<file path="src/rtl/sprite_rom_arbiter.sv">
// Round-robin arbiter that shares one sprite ROM read port between the render
// units. One grant per cycle; a tag pipeline tracks each grant through the ROM
// latency so the returned pixel is routed back to the requester that owns it.
module sprite_rom_arbiter #(
  parameter int NUM_REQ = 4,
  parameter int ADDR_W  = 8,
  parameter int DATA_W  = 1,
  parameter int ROM_LAT = 1
) (
  input  logic                        clk,
  input  logic                        rst,
  input  logic                        i_flush,
  input  logic [NUM_REQ-1:0]          i_req,
  input  logic [NUM_REQ*ADDR_W-1:0]   i_addr,
  output logic [NUM_REQ-1:0]          o_grant,
  output logic                        o_rom_en,
  output logic [ADDR_W-1:0]           o_rom_addr,
  input  logic [DATA_W-1:0]           i_rom_data,
  output logic [NUM_REQ-1:0]          o_rvalid,
  output logic [DATA_W-1:0]           o_rdata,
  output logic [NUM_REQ*DATA_W-1:0]   o_color
);

  localparam int PTR_W = $clog2(NUM_REQ);

  logic [PTR_W-1:0]   r_ptr;
  logic [NUM_REQ-1:0] r_tag [ROM_LAT];

  logic               w_found;
  logic [PTR_W-1:0]   w_win;
  logic [PTR_W-1:0]   w_ptr_nxt;
  logic [NUM_REQ-1:0] w_grant_oh;
  logic [NUM_REQ-1:0] w_tag_out;

  // Winner search: first active request starting at the round-robin pointer.
  always_comb begin
    int unsigned idx;
    idx     = 0;
    w_found = 1'b0;
    w_win   = '0;
    for (int unsigned i = 0; i < NUM_REQ; i++) begin
      idx = 32'(r_ptr) + i;
      if (idx >= NUM_REQ) idx = idx - NUM_REQ;
      if (!w_found && i_req[idx[PTR_W-1:0]]) begin
        w_found = 1'b1;
        w_win   = idx[PTR_W-1:0];
      end
    end
  end

  // Grant decode and pointer advance with wrap at the last requester.
  always_comb begin
    w_grant_oh = NUM_REQ'(1) << w_win;
    w_ptr_nxt  = (w_win == PTR_W'(NUM_REQ - 1)) ? '0 : w_win + 1'b1;
    w_tag_out  = r_tag[ROM_LAT-1];
  end

  // Grant register, ROM drive and pointer; flush suppresses any new grant.
  always_ff @(posedge clk) begin
    if (rst) begin
      o_grant    <= '0;
      o_rom_en   <= 1'b0;
      o_rom_addr <= '0;
      r_ptr      <= '0;
    end else if (i_flush) begin
      o_grant    <= '0;
      o_rom_en   <= 1'b0;
      r_ptr      <= '0;
    end else if (w_found) begin
      o_grant    <= w_grant_oh;
      o_rom_en   <= 1'b1;
      o_rom_addr <= i_addr[32'(w_win)*ADDR_W +: ADDR_W];
      r_ptr      <= w_ptr_nxt;
    end else begin
      o_grant    <= '0;
      o_rom_en   <= 1'b0;
    end
  end

  // Tag pipeline: delays o_grant by ROM_LAT so it lines up with i_rom_data.
  always_ff @(posedge clk) begin
    if (rst || i_flush) begin
      for (int unsigned i = 0; i < ROM_LAT; i++) r_tag[i] <= '0;
    end else begin
      r_tag[0] <= o_grant;
      for (int unsigned i = 1; i < ROM_LAT; i++) r_tag[i] <= r_tag[i-1];
    end
  end

  // Return stage: register ROM data and steer it to the owning requester.
  always_ff @(posedge clk) begin
    if (rst) begin
      o_rvalid <= '0;
      o_rdata  <= '0;
      o_color  <= '0;
    end else if (i_flush) begin
      o_rvalid <= '0;
    end else begin
      o_rvalid <= w_tag_out;
      if (|w_tag_out) o_rdata <= i_rom_data;
      for (int unsigned k = 0; k < NUM_REQ; k++) begin
        if (w_tag_out[k]) o_color[k*DATA_W +: DATA_W] <= i_rom_data;
      end
    end
  end

endmodule

</file>
<file path="config.mk">
export PLATFORM = asap7
export DESIGN_NAME = sprite_rom_arbiter
export DESIGN_NICKNAME = d
export VERILOG_FILES = /design/src/rtl/sprite_rom_arbiter.sv
export SDC_FILE = /design/constraint.sdc
export NUM_CORES = 1
export LEC_CHECK = 0
export ABC_AREA = 1
export BUFFER_PORTS_ARGS = -buffer_cell BUFx2_ASAP7_75t_R
export CAP_MARGIN = 20
export CORE_MARGIN = 1.2
export CORE_UTILIZATION = 25
export CORNER = TC
export DETAILED_ROUTE_END_ITERATION = 10
export SYNTH_ARGS = -nofsm -noshare
export SYNTH_HDL_FRONTEND = slang
export SYNTH_SLANG_ARGS = --single-unit
</file>
<file path="constraint.sdc">
# times in ps, capacitances in fF
create_clock -name clk -period 365 [get_ports clk]
set_clock_uncertainty 20 [all_clocks]
set_input_delay 18.25 -clock clk [delete_from_list [all_inputs] [get_ports clk]]
set_output_delay 18.25 -clock clk [all_outputs]
set_load 0.5 [all_outputs]
</file>
==> results of run 1 <==
[cells in the mapped netlist]
library cell	instances	area, µm²
XOR2x1	1	0.175
NOR2x1	18	1.57
INVx4	2	0.175
NAND3x1	13	2.08
AOI21x1	26	3.03
AND3x1	7	0.612
DFFHQNx1	28	8.16
XOR2x2	1	0.160
BUFx2	1	0.0729
BUFx6f	3	0.437
BUFx4	1	0.102
XNOR2x1	1	0.175
BUFx12f	5	1.31
OA21x2	1	0.102
NAND2x1	21	1.84
BUFx4f	1	0.117
NAND2x2	11	1.60
NAND3x2	1	0.292
OAI21x1	20	2.33
AND2x4	1	0.146
NOR3x1	1	0.160
INVx1	32	1.40
NOR2x2	10	1.46
AND2x2	10	0.875
AO21x1	14	1.22
OA211x2	4	0.467
OR3x1	4	0.350
INVx2	1	0.0583
[sequential cells by signal (all words and copies together), names as in the netlist]
register	count
o_rdata	1
o_rom_addr	8
r_tag	4
o_rom_en	1
r_ptr	2
o_color	4
o_grant	4
o_rvalid	4
[worst min path at each step]
stage	depth (start not counted)	slack, ps	to	from
final	6	1	o_rom_addr[2]	i_addr[18]
after global placement	2	40	o_rdata	i_rom_data
after floorplan	1	18	o_rdata	i_rom_data
after CTS	5	0.6	o_rom_addr[2]	i_addr[2]
after global routing	6	2	o_rom_addr[2]	i_addr[18]
after detailed placement	2	40	o_rdata	i_rom_data
[power by group through the flow]
| stage | Combinational, µW | Sequential [µW] | Clock, µW |
|---|---|---|---|
| after floorplan | 350 | 126 | 0 |
| after global placement | 361 | 130 | 0 |
| after detailed placement | 362 | 130 | 0 |
| after CTS | 373 | 126 | 45.0 |
| after global routing | 427 | 127 | 47.3 |
| final | 406 | 126 | 44.3 |
[metal layers]
metal / GRT usage (%) / routed length [µm] / vias up
M1: - / - / 1030
M2: 9.74 / 270 / 1222
M3: 9.06 / 325 / 97
M4: 1.43 / 45 / 36
M5: 1.63 / 39 / 0
M6: 0 / 0 / 0
M7: 0 / 0 / -
[layout make-up]
type / instances / share of cell area (%)
flip-flops and latches: 28 / 19.4
inverters: 35 / 3.94
multi-input cells: 166 / 44.6
clock inverters: 1 / 0.173
repair buffers: 140 / 25.7
clock buffers: 3 / 0.725
well taps: 80 / 5.53
[worst max-delay path, delay by kind of cell, from the launching register on]
family                    cells  cell delay, ps
AOI/OAI and AO/OA             3              58
xor gates and xnor gates      1              48
buffers and inverters         2              61
DFF                           1              58
and+or+nand+nor               4              86
[logic make-up (layout without fill, tap and decap cells)]
logic type / after synthesis / in the layout / share of synthesized area [%]
AND/OR/NAND/NOR: 97 / 98 / 36.0
AO/OA/AOI/OAI: 65 / 65 / 23.5
buffers and inverters: 46 / 179 / 12.0
flip-flops: 28 / 28 / 26.8
XOR/XNOR: 3 / 3 / 1.67
[cell usage in the layout, fill, tap and decap left out, types with 2 or more instances in the layout]
master    count
BUFx2       118
NAND2x1      21
BUFx3        16
NOR2x1       18
AOI21x1      26
BUFx4         3
OAI21x1      20
OR3x1         4
BUFx6f        5
NOR2x2       10
OA211x2       4
DFFHQNx1     27
INVx1        32
AND2x2       10
NAND3x1      13
NAND2x2      12
AND3x1        7
AO21x1       14
INVx5         2
[stage by stage]
step / setup slack (ps) / total power (µW) / cell area, µm²
after floorplan: 33.7 / 476 / 30.5
after global placement: 3.85 / 491 / 36.1
after detailed placement: 0.508 / 493 / 36.1
after CTS: 0.688 / 544 / 40.6
after global routing: 0.629 / 602 / 42.2
final: 11.7 / 577 / 42.2
[what timing repair did]
item                                    4_1_cts  5_1_grt
resized for setup                             0        6
hold buffers                                 57        0
setup buffers                                 0       14
endpoints found under the setup margin        0        9
endpoints found under the hold margin        15        0
==> impl_summary.log, run 1 <==
[metrics] pin count of the biggest net entering global routing: 17
[metrics] Routed WL per cell: 1.50 µm
[metrics] achievable frequency: 2830 MHz
[metrics] transition at the pin with the smallest max-transition slack: 82.6 ps
[metrics] maximum buffer depth of the clock tree: 2
[metrics] total congestion overflow: 0
[metrics] number of placed I/O pins: 62
[metrics] ratio of total power to cell area: 13700 nW/µm²
[metrics] IR Drop Worst-Case VDD: 3890 µV
[metrics] number of register bits inferred by synthesis: 28
[metrics] initial drt markers: 25
[metrics] number of distinct library cells after synthesis: 28
[metrics] share of post-route cells with drive strength above 1: 50.4%
[metrics] worst-path cell chain: BUFx6f > XOR2x2 > OAI21x1 > NAND2x2 > NAND3x2 > BUFx6f > NAND2x2 > NAND2x1 > AO21x1 > AOI21x1
[metrics] Crit Reg-Reg Endpoint: o_rom_addr[2]
[metrics] vias per cell: about 5.3
[metrics] clock latency on the worst-skew pair: 57 ps
[metrics] worst stage delay on the critical path: 58 ps
[metrics] fraction of power consumed by combinational cells: a little over 70%
[metrics] net switching power: 279 µW
[metrics] switching portion of total power: 48.3%
[metrics] number of nets with antenna violations after detailed routing: 0
[metrics] footprint of the multi-input gates: about 19 µm²
[metrics] count of endpoints failing setup in the final report: 0
[metrics] master of the slowest instance on the critical path: DFFHQNx1
[metrics] launch point of the worst reg-to-reg path: r_ptr[0]
[metrics] Worst Path Class, Setup: flop to flop
[metrics] number of diodes added for antenna fixing: 0
[metrics] data arrival time at the worst-slack endpoint: 377 ps
[metrics] final count of pins violating max slew: 0
[metrics] Placement Rows: 40
[metrics] number of buffers inserted during clock tree synthesis: 3
[metrics] Critical path origin: r_ptr[0]
[metrics] synth warn: 1
[metrics] hpwl dp: 528 µm
[metrics] portion of the clock cycle consumed by the worst path in the final layout: 96.8%
[metrics] post-route DRC violation count: 0
[metrics] Crit path required time: 389 ps
[metrics] cell internal pwr: 298 µW
[metrics] end-of-flow core utilization: 35.7%
[metrics] non-filler cells, final: roughly 450
[metrics] worst hold slack: 1.35 ps
[metrics] capture point of the worst path: o_rom_addr[2]
[metrics] Starting Density: 25.8%
[metrics] final-layout setup total negative slack: 0 ps
[metrics] routability congestion estimate from global placement: approximately 0.53
[metrics] root buf cell: BUFx4
[metrics] Pleak: between 0.03 and 0.04 µW
[metrics] height of the die: 13.4 µm
[metrics] Final nets: 414
[metrics] crit-path max FO: 12
[metrics] element type at the critical path end: flop
[metrics] chip width: 13.4 µm
[metrics] post-route minimum period: 353 ps
[metrics] clock transition time at the flip-flop clock pins of the worst setup and hold paths: 30 ps
[metrics] R2R depth: 10
[metrics] Clock Sink Count: 28
[metrics] final hold violations: 0
[metrics] worst max-slew margin expressed relative to the limit: 74.2%
[metrics] Tightest Hold Check Type: input port to flop
[metrics] Cells after Synth: 239
[metrics] count of input and output buffers: 61
[metrics] area of the mapped netlist: 30.5 µm²
[metrics] clock tree from TritonCTS: built
[metrics] layout overhead on the synthesized area: 38.4%
[metrics] number of iterations in the first detailed-routing pass: 4
[metrics] sequential cell area: 8.18 µm²
[metrics] net count after synthesis: 279
[metrics] total routed wirelength: 681 µm
[metrics] outcome: finished, final reports clean
[metrics] number of violations of the max-capacitance limit: 0
[metrics] routed via count: between 2000 and 2500
[metrics] global-route wire length before repair: 1070 µm
[metrics] share of power burned in registers: 21.9%
[metrics] cell count after placement: 376
[metrics] via count of the first global-routing pass: ~2400
[metrics] count of filler cells inserted in the layout: between 500 and 600
[metrics] GRT Total Usage: under 10%
[metrics] floorplan die area: 181 µm²
[metrics] RSZ-0062 raised after global routing: false
[metrics] sequential cell area fraction in the yosys report: 26.8%
[metrics] average footprint of a synthesized cell: ~0.13 µm²
[metrics] reg-to-reg setup timing slack: 12 ps
[metrics] Critical Path Source Type: flop
[metrics] H-tree Lvls: 1
[metrics] Clock power frac: 7.7%
[metrics] Core Footprint: 118 µm²
Power figures use the tool's default switching activity.
==> run 2: changes to the inputs <==
CTS_BUF_LIST = BUFx8_ASAP7_75t_R   (was unset)
==> run 2 against run 1 <==
  * Combinational power barely moved
  * Setup slack better by 6.2 ps
  * Routed wire length is 2.8% lower
  * Non-clock buffer count is 19 lower
  * Count of clock-buffer cells in the layout is the same
  * Register-to-register slack improved by 6 ps
  * Power is 2.8% higher
  * Critical endpoint unchanged
  * Largest cell class unchanged
  * Largest power group unchanged
==> impl_summary.log, run 2 (synthesized netlist as in run 1, its figures left out) <==
[metrics] root buf cell: BUFx8
[metrics] height of the die: 13.4 µm (unchanged)
[metrics] Tightest Hold Check Type: input port to flop
[metrics] global-route wire length before repair: 1020 µm (-4.3%)
[metrics] layout overhead on the synthesized area: 34.7%
[metrics] final count of pins violating max slew: 0 (unchanged)
[metrics] hpwl dp: 528 µm (unchanged)
[metrics] clock transition time at the flip-flop clock pins of the worst setup and hold paths: 19 ps (-12 ps)
[metrics] worst-path cell chain: BUFx6f > BUFx6f > XNOR2x1 > OAI21x1 > NAND2x2 > NAND3x2 > BUFx6f > NAND2x2 > NAND2x1 > AO21x1 > AOI21x1
[metrics] share of power burned in registers: 21.3% (-0.6 points)
[metrics] number of iterations in the first detailed-routing pass: 3 (-1)
[metrics] outcome: finished, final reports clean
[metrics] worst stage delay on the critical path: 56 ps (-2 ps)
[metrics] Starting Density: 25.8% (unchanged)
[metrics] initial drt markers: 23 (-8.0%)
[metrics] Placement Rows: 40 (unchanged)
[metrics] count of filler cells inserted in the layout: 554 (-1.6%)
[metrics] data arrival time at the worst-slack endpoint: 362 ps (-15 ps)
[metrics] element type at the critical path end: flop
[metrics] fraction of power consumed by combinational cells: 68.9% (-1.5 points)
[metrics] share of post-route cells with drive strength above 1: 47.6% (-2.8 points)
[metrics] global route hottest layer: M2
[metrics] Crit path required time: 380 ps (-9 ps)
[metrics] master of the slowest instance on the critical path: DFFHQNx1
[metrics] Routed WL per cell: 1.53 µm (+1.7%)
[metrics] footprint of the multi-input gates: 18.7 µm² (-0.47%)
[metrics] clock tree from TritonCTS: built
[metrics] routing usage on M4: 1.45% (+0.022 points)
[metrics] number of nets with antenna violations after detailed routing: 0 (unchanged)
[metrics] number of buffers inserted during clock tree synthesis: 3 (unchanged)
[metrics] number of violations of the max-capacitance limit: 0 (unchanged)
[metrics] post-layout total power: 593 µW (+2.8%)
[metrics] Critical Path Source Type: flop
[metrics] IR Drop Worst-Case VDD: 4000 µV (+2.9%)
[metrics] chip width: 13.4 µm (unchanged)
[metrics] post-route DRC violation count: 0 (unchanged)
[metrics] floorplan die area: 181 µm² (unchanged)
[metrics] top library cells by usage in the layout, fill and taps aside: BUFx2, INVx1, DFFHQNx1
[metrics] largest reg by FF count: o_rom_addr
[metrics] sequential cell area: 8.16 µm² (-0.18%)
[metrics] cell internal pwr: 314 µW (+5.5%)
[metrics] final-layout setup total negative slack: 0 ps (unchanged)
[metrics] most common library cell in the layout ignoring fill and taps: BUFx2
[metrics] ratio of total power to cell area: 14400 nW/µm² (+5.6%)
[metrics] via count of the first global-routing pass: 2263 (-4.6%)
[metrics] Pleak: 0.0352 µW (-1.3%)
[metrics] crit-path max FO: 11 (-1)
[metrics] maximum buffer depth of the clock tree: 2 (unchanged)
[metrics] worst max-slew margin expressed relative to the limit: 74.6% (+0.37 points)
[metrics] portion of the clock cycle consumed by the worst path in the final layout: 95.1% (-1.7 points)
[metrics] total congestion overflow: 0 (unchanged)
[metrics] M2 Resource Use GR: 9.44% (-0.30 points)
[metrics] M3 track demand over resource: 8.67% (-0.39 points)
[metrics] final hold violations: 0 (unchanged)
[metrics] achievable frequency: 2880 MHz (+1.8%)
[metrics] count of input and output buffers: 61 (unchanged)
[metrics] number of placed I/O pins: 62 (unchanged)
[metrics] count of endpoints failing setup in the final report: 0 (unchanged)
[metrics] routed via count: 2306 (-3.3%)
[metrics] clock latency on the worst-skew pair: 47 ps (-10 ps)
[metrics] Final nets: 394 (-4.8%)
[metrics] net switching power: 278 µW (-0.12%)
[metrics] critical path buffer and inverter count: 3 (+1)
[metrics] Core Footprint: 118 µm² (unchanged)
[metrics] total routed wirelength: 662 µm (-2.8%)
[metrics] RSZ-0062 raised after global routing: false
[metrics] Clock Sink Count: 28 (unchanged)
[metrics] Top delay family on crit path: simple AND/OR/NAND/NOR gates
[metrics] Clock power frac: 9.8% (+2.1 points)
[metrics] transition at the pin with the smallest max-transition slack: 81.4 ps (-1.19 ps)
[metrics] number of diodes added for antenna fixing: 0 (unchanged)
[metrics] vias per cell: 5.33 (+1.2%)
[metrics] pin count of the biggest net entering global routing: 17 (unchanged)
[metrics] switching portion of total power: 47.0% (-1.4 points)
[metrics] Largest register FFs: 8 (unchanged)
[metrics] routability congestion estimate from global placement: 0.529 (unchanged)
[metrics] post-route minimum period: 347 ps (-6.16 ps)
[metrics] Worst Path Class, Setup: flop to flop
[metrics] H-tree Lvls: 1 (unchanged)
[metrics] GRT Total Usage: 4.35% (-0.14 points)
[metrics] most used cell, CP: BUFx6f
[run 2: changes by cell type in the layout (fill, tap and decap cells not counted)]
| cell | before | now |
|---|---|---|
| BUFx2 | 118 | 97 |
| BUFx4 | 3 | 0 |
| BUFx6f | 5 | 7 |
| BUFx8 | 0 | 3 |
| DFFHQNx1 | 27 | 28 |
| DFFHQNx2 | 1 | 0 |
| NAND2x1 | 21 | 20 |
[run 2: tightest hold or removal path: stages]
cell	delay, ps
BUFx2	15
BUFx2	21
OA211x2	31
[run 2: power groups by stage]
stage / clock network [µW] / logic, µW / registers, µW
floorplan: 0 / 350 / 126
CTS: 58.9 / 369 / 127
detailed placement: 0 / 362 / 130
global route: 61.5 / 429 / 127
finish: 58.1 / 408 / 126
global placement: 0 / 361 / 130
[run 2: worst paths after layout]
path	from	to	slack [ps]	cells past startpoint
worst max-delay path	r_ptr[0]	o_rom_addr[2]	18	11
worst min-delay path	i_rom_data	o_rdata	5	3
worst min register to register	o_grant[2]	r_tag[0][2]	43	2
worst max register to register	r_ptr[0]	o_rom_addr[2]	18	11
[run 2: metal layers]
layer  up-vias  routed length, µm
M1         989                  -
M2        1184                263
M3         100                315
M4          33                 46
M5           0                 37
M6           0                  0
M7           -                  0
[run 2: final cells by class]
type / instances / area share [%]
multi-input cells: 165 / 45.6
repair buffers: 121 / 23.4
flip-flops and latches: 28 / 19.9
well taps: 80 / 5.68
inverters: 35 / 4.05
clock buffers: 3 / 1.28
clock inverters: 1 / 0.177
[run 2: timing repair]
action,CTS,global route
resized for setup,0,5
setup buffers,0,16
endpoints found under the setup margin,0,9
hold buffers,35,0
hold endpoints to repair,13,0
[run 2: through the flow]
step	hold slack (ps)	setup WS, ps	instance area [µm²]	std cells	util (%)
floorplan	17.7	33.7	30.5	239	-
global placement	40.2	3.85	36.1	376	30.5
detailed placement	39.8	0.508	36.1	376	30.5
CTS	4.08	2.24	39.2	415	33.1
global route	4.79	5.33	41.1	433	34.7
finish	5.13	17.9	41.1	433	34.7
